<file path="config.mk">
export PLATFORM = asap7
export DESIGN_NAME = riot_timer
export DESIGN_NICKNAME = d
export VERILOG_FILES = /design/src/rtl/riot_timer.sv
export SDC_FILE = /design/constraint.sdc
export NUM_CORES = 1
export LEC_CHECK = 0
export BUFFER_PORTS_ARGS = -buffer_cell BUFx2_ASAP7_75t_R
export CAP_MARGIN = 20
export CORE_UTILIZATION = 52
export CORNER = BC
export DETAILED_ROUTE_END_ITERATION = 12
export HOLD_SLACK_MARGIN = 15.0
export PLACE_DENSITY = 0.78
export SYNTH_ARGS = -nofsm -noshare
export SYNTH_HDL_FRONTEND = slang
export SYNTH_SLANG_ARGS = --single-unit
</file>
<file path="constraint.sdc">
# times in ps, capacitances in fF
create_clock -name phi2 -period 190 [get_ports phi2]
set_input_delay 19 -clock phi2 [delete_from_list [all_inputs] [get_ports phi2]]
set_output_delay 19 -clock phi2 [all_outputs]
set_load 1 [all_outputs]
</file>
<file path="src/rtl/riot_timer.sv">
// riot_timer: RIOT-class interval timer with CNT_W-bit count and 4 dividers.
// Optional periodic reload under `RIOT_TIMER_RELOAD_EN.
// Ports:
//   phi2        clock, all state on rising edge
//   rst_n       synchronous active-low reset
//   sel, we_n   access select / 0=write 1=read
//   addr, DI    register address / write data
//   DO          combinational read data
//   irq_n       ~(flag & irq_en)
//   irq_en      interrupt enable (PB7 mux)
module riot_timer #(
  parameter int CNT_W     = 8,
  parameter int DIV1_LOG2 = 3,
  parameter int DIV2_LOG2 = 6,
  parameter int DIV3_LOG2 = 10
) (
  input  logic       phi2,
  input  logic       rst_n,
  input  logic       sel,
  input  logic       we_n,
  input  logic [3:0] addr,
  input  logic [7:0] DI,
  output logic [7:0] DO,
  output logic       irq_n,
  output logic       irq_en
);

  localparam int PW = DIV3_LOG2;
  localparam logic [PW-1:0] LAST1 =
    PW'((2 ** DIV1_LOG2) - 1);
  localparam logic [PW-1:0] LAST2 =
    PW'((2 ** DIV2_LOG2) - 1);
  localparam logic [PW-1:0] LAST3 =
    PW'((2 ** DIV3_LOG2) - 1);

  logic [CNT_W-1:0] count;
  logic [CNT_W-1:0] load_val;
  logic [1:0]       div_sel;
  logic [PW-1:0]    presc;
  logic [PW-1:0]    presc_last;
  logic             fast;
  logic             flag;
  logic [7:0]       hi_byte;

  logic wr, rd, is_cnt;
  logic wr_load, rd_cnt;
  logic tick, uflow;

  assign wr      = sel & ~we_n;
  assign rd      = sel & we_n;
  assign is_cnt  = ~addr[3] & (addr[1:0] == 2'b00);
  assign wr_load = wr & ~addr[3];
  assign rd_cnt  = rd & is_cnt;

  always_comb begin
    presc_last = LAST3;
    unique case (div_sel)
      2'b01:   presc_last = LAST1;
      2'b10:   presc_last = LAST2;
      default: presc_last = LAST3;
    endcase
  end

  // /1 and post-underflow run every cycle
  assign tick  = fast
               | (div_sel == 2'b00)
               | (presc == presc_last);
  assign uflow = tick & (count == '0);

  // High byte latch: coherent multi-byte reads
  if (CNT_W > 8) begin : g_hi
    logic [CNT_W-9:0] hold_hi;
    logic [CNT_W-9:0] rd_hi;

    always_ff @(posedge phi2) begin
      if (!rst_n) begin
        hold_hi <= '0;
        rd_hi   <= '0;
      end else begin
        if (wr && addr == 4'h8)
          hold_hi <= DI[CNT_W-9:0];
        if (rd_cnt)
          rd_hi <= count[CNT_W-1:8];
      end
    end

    assign load_val = {hold_hi, DI};
    assign hi_byte  = 8'(rd_hi);
  end else begin : g_no_hi
    assign load_val = DI;
    assign hi_byte  = 8'h00;
  end

`ifdef RIOT_TIMER_RELOAD_EN
  logic             reload;
  logic [CNT_W-1:0] reload_val;

  always_ff @(posedge phi2) begin
    if (!rst_n) begin
      reload     <= 1'b0;
      reload_val <= '0;
    end else begin
      if (wr && addr == 4'h9)
        reload <= DI[0];
      if (wr_load)
        reload_val <= load_val;
    end
  end
`endif

  always_ff @(posedge phi2) begin
    if (!rst_n) begin
      count   <= '1;
      div_sel <= 2'b11;
      presc   <= '0;
      fast    <= 1'b0;
      flag    <= 1'b0;
      irq_en  <= 1'b0;
    end else if (wr_load) begin
      // load wins over a same-edge underflow
      count   <= load_val;
      div_sel <= addr[1:0];
      presc   <= '0;
      fast    <= 1'b0;
      flag    <= 1'b0;
      irq_en  <= addr[2];
    end else begin
      presc <= tick ? '0 : presc + PW'(1);

      if (uflow) begin
`ifdef RIOT_TIMER_RELOAD_EN
        if (reload) begin
          count <= reload_val;
          fast  <= 1'b0;
        end else begin
          count <= '1;
          fast  <= 1'b1;
        end
`else
        count <= '1;
        fast  <= 1'b1;
`endif
      end else if (tick) begin
        count <= count - CNT_W'(1);
      end

      // underflow set beats read clear
      if (uflow)
        flag <= 1'b1;
      else if (rd_cnt)
        flag <= 1'b0;

      if (rd_cnt)
        irq_en <= addr[2];
    end
  end

  always_comb begin
    DO = 8'h00;
    unique case (1'b1)
      is_cnt:        DO = count[7:0];
      addr == 4'h1:  DO = {flag, 7'b0};
      addr == 4'h8:  DO = hi_byte;
`ifdef RIOT_TIMER_RELOAD_EN
      addr == 4'h9:  DO = {7'b0, reload};
`endif
      default:       DO = 8'h00;
    endcase
  end

  assign irq_n = ~(flag & irq_en);

endmodule

</file>
==> results.sh, run 1 <==
export IMPL_root_buffer="BUFx2"
export IMPL_grt_setup_unrepaired="no"
export IMPL_cts_tree="done"
export IMPL_n_fill_cell=237
export IMPL_drtIter0Drc=19
export IMPL_dpl_hpwl_microns=346
export IMPL_diodes=0
export IMPL_critical_path_max_fanout=10
export IMPL_worstReg2RegEnd="presc[5]"
export IMPL_multi_input_area_sq_um=14.6
export IMPL_synth_top_cell_area_share=0.293
export IMPL_clock_fmax_mhz=5390
export IMPL_synthesis_nets=204
export IMPL_period_share=0.976
export IMPL_final_util=0.671
export IMPL_synth_area_leaders="DFFHQNx1 29%, AND3x1 6.1%, NAND2x1 5.7%"
export IMPL_worstPathCellList="XNOR2x2, OA22x2, AND3x4, BUFx6f, NOR3x2, AND3x1"
export IMPL_grt_pass1_wl_microns=756
export IMPL_dieArea_sq_um=74.6
export IMPL_routedWlPerCell_microns=1.59
export IMPL_grt_remaining_overflow=0
export IMPL_seq_area_frac_synth=0.293
export IMPL_skew_ps=4.05
export IMPL_total_power_uw=381
export IMPL_finalHoldViolations=0
export IMPL_synth_warnings=1
export IMPL_clk_pin_slew_worst_paths_ps=31
export IMPL_die_w_microns=8.64
export IMPL_hp_class="primary input to register"
export IMPL_grt_max_degree=14
export IMPL_drt_pass1_iter_count=2
export IMPL_start_kind="register"
export IMPL_rows=24
export IMPL_ctsLongestPathBuffers=2
export IMPL_period_minus_slack_ps=186
export IMPL_die_height_microns=8.64
export IMPL_cts_max_level=1
export IMPL_nets=256
export IMPL_crit_start="div_sel[1]"
export IMPL_synth_cells=188
export IMPL_placed_area_sq_um=27.3
export IMPL_routed_wl_microns=456
export IMPL_r2r_start="div_sel[1]"
export IMPL_ys_types=31
export IMPL_crit_path_end="presc[5]"
export IMPL_syn_avg_cell_area_sq_um=0.122
export IMPL_place_ws_ps=1.41
export IMPL_grt_total_usage=0.0755
export IMPL_cts_buffers=3
export IMPL_worst_slew_pin_slew_ps=75.5
export IMPL_power_density_nw_per_um2=13300
export IMPL_relSlewSlack=0.764
export IMPL_finalWorstSetupSlack_ps=4.49
export IMPL_register_area_sq_um=6.75
export IMPL_io_buffers=25
export IMPL_status="completed"
export IMPL_critPathRequiredTime_ps=221
export IMPL_cts_sinks=23
export IMPL_cp_slowest_cell="DFFHQNx2"
export IMPL_synth_top_cell_by_area="DFFHQNx1"
export IMPL_ys_flop_type="DFFHQNx1"
export IMPL_synth_area_sq_um=22.9
export IMPL_setup_viol=0
export IMPL_gp_congestion=0.507
export IMPL_end_kind="register"
export IMPL_slew_viol_final=0
export IMPL_synth_async_reset_ratio=0
export IMPL_power_leakage_uw=0.0194
export IMPL_grt_pass1_vias=1823
export IMPL_yosysMostFrequentCell="DFFHQNx1"
export IMPL_start_util=0.537
export IMPL_r2r_cells=6
export IMPL_num_io_pins=26
export IMPL_ys_ff_latch=23
export IMPL_num_vias=1874
export IMPL_area_growth_pct=25.1
export IMPL_synth_top_cells_by_count="23 x DFFHQNx1, 16 x AND3x1, 16 x INVx1, 15 x NAND2x1, 14 x OR3x1"
export IMPL_arrival_ps=216
export IMPL_design_area_sq_um=28.7
export IMPL_post_route_drc_count=0
export IMPL_max_stage_delay_ps=52
export IMPL_r2r_slack_ps=4
export IMPL_cap_violations=0
export IMPL_core_sq_um=42.7
export IMPL_clock_latency_ps=37
export IMPL_drt_vias_per_instance=6.53
export IMPL_critPathKind="register to register"
export IMPL_drive_gt1_frac=0.423
export IMPL_ir_drop_uv=3260
export IMPL_antenna_left=0
## layer usage
layer / track usage / vias to the layer above / wire, microns
M7: 0 / - / 0
M6: 0 / 0 / 0
M5: 0.0211 / 0 / 12
M4: 0.0234 / 13 / 43
M3: 0.155 / 107 / 224
M2: 0.165 / 990 / 175
M1: - / 764 / -
## worst max-delay path: cells and delay by family (launching register included)
| family | cells | cell delay (ps) |
|---|---|---|
| AO/OA/AOI/OAI | 1 | 22 |
| XOR/XNOR | 1 | 27 |
| buffers and inverters | 1 | 15 |
| flip-flops | 1 | 52 |
| AND/OR/NAND/NOR | 3 | 63 |
## what timing repair did
item,4_1_cts,5_1_grt
hold endpoints to repair,7,0
hold buffers,8,0
gates resized for setup,0,2
setup endpoints to repair,0,3
setup buffers,0,1
## final cells by class
| cell class | instances | share of cell area |
|---|---|---|
| clock buffers | 4 | 0.0158 |
| inverters | 16 | 0.0244 |
| multi-input cells | 136 | 0.508 |
| flip-flops and latches | 23 | 0.236 |
| well taps | 48 | 0.0488 |
| repair buffers | 60 | 0.168 |
## stage by stage
stage | hold slack [ps] | setup TNS (ps) | std cells
finish | 15.9 | 0 | 287
global route | 15.5 | 0 | 287
CTS | 15.4 | 0 | 285
detailed placement | 38.6 | 0 | 273
global placement | 37.7 | 0 | 273
floorplan | 33.6 | -7.56 | 188
## power breakdown
part	switching (uW)	internal (uW)	leakage [uW]
Combinational	36.5	37.1	0.0155
Sequential	4.05	187	0.00351
Clock	58.6	57.4	0.000359
## cells in the final DEF (no fill, tap or decap), types with 2 or more instances in the layout
master    count
DFFHQNx2      3
OA211x2       6
AO21x1        9
DFFHQNx1     20
AND5x1        3
XOR2x2        2
OA22x2        3
BUFx2        37
BUFx3        25
OR4x1         8
INVx1        16
AO31x2        2
OA21x2        2
OR2x2         7
NOR2x1       13
AND3x1       15
OAI21x1       7
AOI211x1      2
AND2x2        7
NAND2x1      15
NOR3x1        5
OR3x1        14
AND4x1        7
## state kept, by name, indices dropped and copies added (netlist names)
| name | flops |
|---|---|
| irq_en | 1 |
| count | 8 |
| fast | 1 |
| flag | 1 |
| presc | 10 |
| div_sel | 2 |
## how the worst min path moves through the flow
stage,endpoint,slack [ps],depth (start not counted),startpoint
6_report,irq_en,16,3,addr[2]
5_1_grt,irq_en,16,3,addr[2]
4_1_cts,irq_en,15,3,addr[2]
3_5_place_dp,count[3],39,2,rst_n
3_3_place_gp,count[3],38,2,rst_n
2_1_floorplan,count[3],34,2,rst_n
## cell families (layout without fill, tap and decap cells)
group,count (synthesis),in the layout,synth area share
flops,23,23,0.293
simple gates,99,99,0.423
compound gates,34,34,0.186
xor+xnor,3,3,0.0210
buf+inv,29,80,0.0770
No activity file was read; power rests on OpenSTA's default activity.
==> run 2: changes to the inputs <==
Settings changed: BUFFER_PORTS_ARGS -buffer_cell BUFx2_ASAP7_75t_R to unset, CORE_UTILIZATION 52 to 56, DONT_BUFFER_PORTS set to 1, PLACE_DENSITY 0.78 to 0.77.
==> results.sh, run 2 (same netlist as run 1, synthesis figures left out) <==
export IMPL_worst_slew_pin_slew_ps=78.5
export IMPL_grt_pass1_vias=1767
export IMPL_worstPathCellList="AND4x1, AO211x2, AND3x1, BUFx6f, AND5x1, OR4x1"
export IMPL_start_kind="register"
export IMPL_drt_pass1_iter_count=2
export IMPL_period_minus_slack_ps=186
export IMPL_period_share=0.981
export IMPL_critical_path_max_fanout=11
export IMPL_drtIter0Drc=5
export IMPL_drive_gt1_frac=0.378
export IMPL_routed_wl_microns=443
export IMPL_ir_drop_uv=5060
export IMPL_rows=23
export IMPL_cts_max_level=1
export IMPL_r2r_cells=6
export IMPL_dieArea_sq_um=70.5
export IMPL_design_area_sq_um=27.4
export IMPL_arrival_ps=215
export IMPL_routedWlPerCell_microns=1.63
export IMPL_die_height_microns=8.40
export IMPL_power_density_nw_per_um2=13600
export IMPL_start_util=0.584
export IMPL_relSlewSlack=0.755
export IMPL_grt_pass1_wl_microns=743
export IMPL_slew_viol_final=0
export IMPL_grt_setup_unrepaired="no"
export IMPL_num_io_pins=26
export IMPL_grt_remaining_overflow=0
export IMPL_critPathKind="register to register"
export IMPL_regMostFlops="presc"
export IMPL_cts_sinks=23
export IMPL_post_route_drc_count=0
export IMPL_cp_top_family="simple AND/OR/NAND/NOR gates"
export IMPL_nets=242
export IMPL_clock_latency_ps=37
export IMPL_hp_class="primary input to register"
export IMPL_cap_violations=0
export IMPL_max_stage_delay_ps=51
export IMPL_cp_slowest_cell="DFFHQNx1"
export IMPL_diodes=0
export IMPL_ctsLongestPathBuffers=2
export IMPL_setup_viol=0
export IMPL_gp_congestion=0.574
export IMPL_core_sq_um=39.2
export IMPL_critPathRequiredTime_ps=219
export IMPL_cp_buffers_inverters=1
export IMPL_clk_pin_slew_worst_paths_ps=30
export IMPL_final_util=0.699
export IMPL_io_buffers=0
export IMPL_dpl_hpwl_microns=323
export IMPL_final_common_cell="BUFx2"
export IMPL_grt_max_degree=15
export IMPL_clock_fmax_mhz=5360
export IMPL_root_buffer="BUFx2"
export IMPL_drt_vias_per_instance=6.83
export IMPL_status="completed"
export IMPL_power_leakage_uw=0.0186
export IMPL_area_growth_pct=19.7
export IMPL_reg_top3="presc: 10 flops, count: 8 flops, div_sel: 2 flops"
export IMPL_holdPathStages=4
export IMPL_cts_buffers=3
export IMPL_skew_ps=3.47
export IMPL_finalWorstSetupSlack_ps=3.54
export IMPL_finalHoldViolations=0
export IMPL_cts_tree="done"
export IMPL_largest_register_ffs=10
export IMPL_end_kind="register"
export IMPL_die_w_microns=8.40
export IMPL_placed_area_sq_um=25.3
export IMPL_most_common_layout_cells="25 x BUFx2, 23 x BUFx3, 21 x DFFHQNx1, 16 x INVx1, 16 x AND3x1"
export IMPL_r2r_slack_ps=4
export IMPL_antenna_left=0
export IMPL_grt_total_usage=0.0811
export IMPL_num_vias=1850
export IMPL_place_ws_ps=2.64
export IMPL_crit_cells=6
[run 2: cell count changes in the layout (fill, tap and decap cells not counted)]
cell and change:
BUFx3 -2, BUFx2 -12, DFFHQNx2 -1, DFFHQNx1 +1, AND3x1 +1, AND3x4 -1
[run 2: final cells by class]
type                       count  area, sq um
clock buffer                   4        0.452
fill                         190         11.8
inverter                      16        0.700
multi-input combinational    136         14.4
sequential                    23         6.74
tap                           46         1.34
timing repair buffer          46         3.76
[run 2: report_power, final]
part	internal [uW]	switching, uW
Combinational	32.8	33.8
Sequential	187	4.01
Clock	57.4	58.5
[run 2: tightest hold or removal path: cells and delay by family]
kind	cells	cell delay, ps
AO/OA/AOI/OAI	1	21
buffers and inverters	1	6
AND/OR/NAND/NOR	2	20
[run 2: what timing repair did]
item,CTS,global route
setup buffers,0,1
setup endpoints to repair,0,1
gates resized for setup,0,0
hold buffers,22,0
hold endpoints to repair,13,0
[run 2: routing by layer]
layer,up-vias,GRT usage,wire [microns]
M3,124,0.166,211
M1,736,-,-
M5,0,0.0239,15
M4,17,0.0318,53
M6,0,0,0
M2,973,0.173,162
M7,-,0,0
[run 2: per-stage QoR]
| step | hold WS (ps) | total power [uW] | instances | TNS (ps) |
|---|---|---|---|---|
| floorplan | 33.6 | 249 | 188 | -7.56 |
| global placement | 14.9 | 253 | 244 | 0 |
| detailed placement | 15.1 | 254 | 244 | 0 |
| CTS | 15.6 | 374 | 270 | 0 |
| global route | 15.6 | 381 | 271 | 0 |
| finish | 16.4 | 374 | 271 | 0 |
[run 2: path summary, 6_finish.rpt]
| check | start | endpoint |
|---|---|---|
| setup reg to reg | presc[3] | count[2] |
| hold / removal | sel | irq_en |
| hold reg to reg | irq_en | irq_en |
| setup / recovery | presc[3] | count[2] |
==> run 3: changes to the inputs <==
Settings changed: CELL_PAD_IN_SITES_DETAIL_PLACEMENT set to 0, CELL_PAD_IN_SITES_GLOBAL_PLACEMENT set to 1, CORE_UTILIZATION 56 to 44, PLACE_DENSITY 0.77 to unset, PLACE_DENSITY_LB_ADDON set to 0.1, SKIP_CTS_REPAIR_TIMING set to 1.
==> results.sh, run 3 (same netlist as run 1, synthesis figures left out) <==
export IMPL_drt_vias_per_instance=6.53
export IMPL_most_common_layout_cells="25 x BUFx2, 25 x BUFx3, 21 x DFFHQNx1, 16 x INVx1, 16 x AND3x1"
export IMPL_num_vias=1822
export IMPL_io_buffers=0
export IMPL_skew_ps=3.14
export IMPL_drive_gt1_frac=0.383
export IMPL_grt_total_usage=0.0697
export IMPL_cts_buffers=3
export IMPL_nets=244
export IMPL_cp_slowest_cell="DFFHQNx1"
export IMPL_drt_pass1_iter_count=2
export IMPL_worstReg2RegEnd="count[2]"
export IMPL_antenna_left=0
export IMPL_r2r_start="presc[3]"
export IMPL_grt_pass1_vias=1670
export IMPL_grt_pass1_wl_microns=771
export IMPL_holdPathStages=4
export IMPL_critPathKind="register to register"
export IMPL_root_buffer="BUFx2"
export IMPL_r2r_slack_ps=4
export IMPL_dpl_hpwl_microns=353
export IMPL_gp_congestion=0.547
export IMPL_core_sq_um=50.4
export IMPL_worstPathCellList="AND4x1, AO211x2, AND3x1, BUFx6f, AND5x1, OR4x1"
export IMPL_r2r_cells=6
export IMPL_critical_path_max_fanout=11
export IMPL_worst_slew_pin_slew_ps=81.9
export IMPL_hold_end="count[2]"
export IMPL_power_leakage_uw=0.0188
export IMPL_finalHoldViolations=0
export IMPL_start_kind="register"
export IMPL_period_minus_slack_ps=186
export IMPL_critPathRequiredTime_ps=220
export IMPL_clock_fmax_mhz=5390
export IMPL_total_power_uw=377
export IMPL_cts_tree="done"
export IMPL_grt_remaining_overflow=0
export IMPL_clock_latency_ps=37
export IMPL_cap_violations=0
export IMPL_dieArea_sq_um=84.9
export IMPL_grt_max_degree=14
export IMPL_min_delay_start="DI[2]"
export IMPL_post_route_drc_count=0
export IMPL_status="completed"
export IMPL_die_w_microns=9.22
export IMPL_routedWlPerCell_microns=1.73
export IMPL_drtIter0Drc=23
export IMPL_regMostFlops="presc"
export IMPL_cts_max_level=1
export IMPL_period_share=0.977
export IMPL_diodes=0
export IMPL_start_util=0.454
export IMPL_die_height_microns=9.22
export IMPL_max_stage_delay_ps=52
export IMPL_arrival_ps=216
export IMPL_slew_viol_final=0
export IMPL_cp_buffers_inverters=1
export IMPL_rows=26
export IMPL_setup_viol=0
export IMPL_power_density_nw_per_um2=13600
export IMPL_grt_setup_unrepaired="no"
export IMPL_routed_wl_microns=482
export IMPL_final_util=0.551
export IMPL_cts_sinks=23
export IMPL_area_growth_pct=21.3
export IMPL_relSlewSlack=0.744
export IMPL_hp_class="primary input to register"
export IMPL_end_kind="register"
export IMPL_cp_top_family="simple AND/OR/NAND/NOR gates"
export IMPL_largest_register_ffs=10
export IMPL_reg_top3="presc: 10 flops, count: 8 flops, div_sel: 2 flops"
export IMPL_clk_pin_slew_worst_paths_ps=32
export IMPL_num_io_pins=26
export IMPL_ir_drop_uv=2940
export IMPL_ctsLongestPathBuffers=2
-- run 3: cell count changes in the layout (fill, tap and decap cells not counted) --
cell,before,now
BUFx3,23,25
-- run 3: routing by layer --
layer	share of wire	routed length [microns]	GRT usage
M2	0.43	208	0.163
M3	0.46	223	0.130
M4	0.087	42	0.0285
M5	0.019	9	0.0169
M6	0	0	0
M7	0	0	0
-- run 3: worst max path at each step --
stage,from,endpoint,slack [ps],depth (start not counted)
floorplan,presc[0],presc[9],-7,6
global route,presc[3],count[2],0.09,6
finish,presc[3],count[2],4,6
global placement,presc[3],count[2],3,6
detailed placement,presc[3],count[2],2,6
CTS,presc[3],count[2],4,6
-- run 3: report_power, final --
part / switching, uW / total [uW] / internal, uW
Combinational: 33.9 / 66.7 / 32.8
Sequential: 3.89 / 191 / 187
Clock: 61.8 / 119 / 57.6
Total: 99.5 / 377 / 278
-- run 3: cell type report --
class / count / area (sq um)
clock buffers: 4 / 0.452
fillers: 298 / 22.6
inverters: 16 / 0.700
multi-input cells: 136 / 14.4
flip-flops and latches: 23 / 6.74
well taps: 52 / 1.52
repair buffers: 48 / 3.94
-- run 3: through the flow --
stage               area [sq um]  setup slack, ps  hold slack (ps)  setup TNS [ps]  cells
detailed placement          25.6             2.32             15.4               0    252
finish                      27.8             4.38             15.4               0    279
CTS                         26.1             4.01            -28.4               0    256
floorplan                   23.0            -6.99             33.6           -7.56    188
global route                27.8           0.0863             15.4               0    279
global placement            25.6             3.31             15.1               0    252
-- run 3: worst min-delay path, stage by stage --
cell and delay [ps]:
BUFx2 10, INVx1 6, AOI21x1 8, OR4x1 11
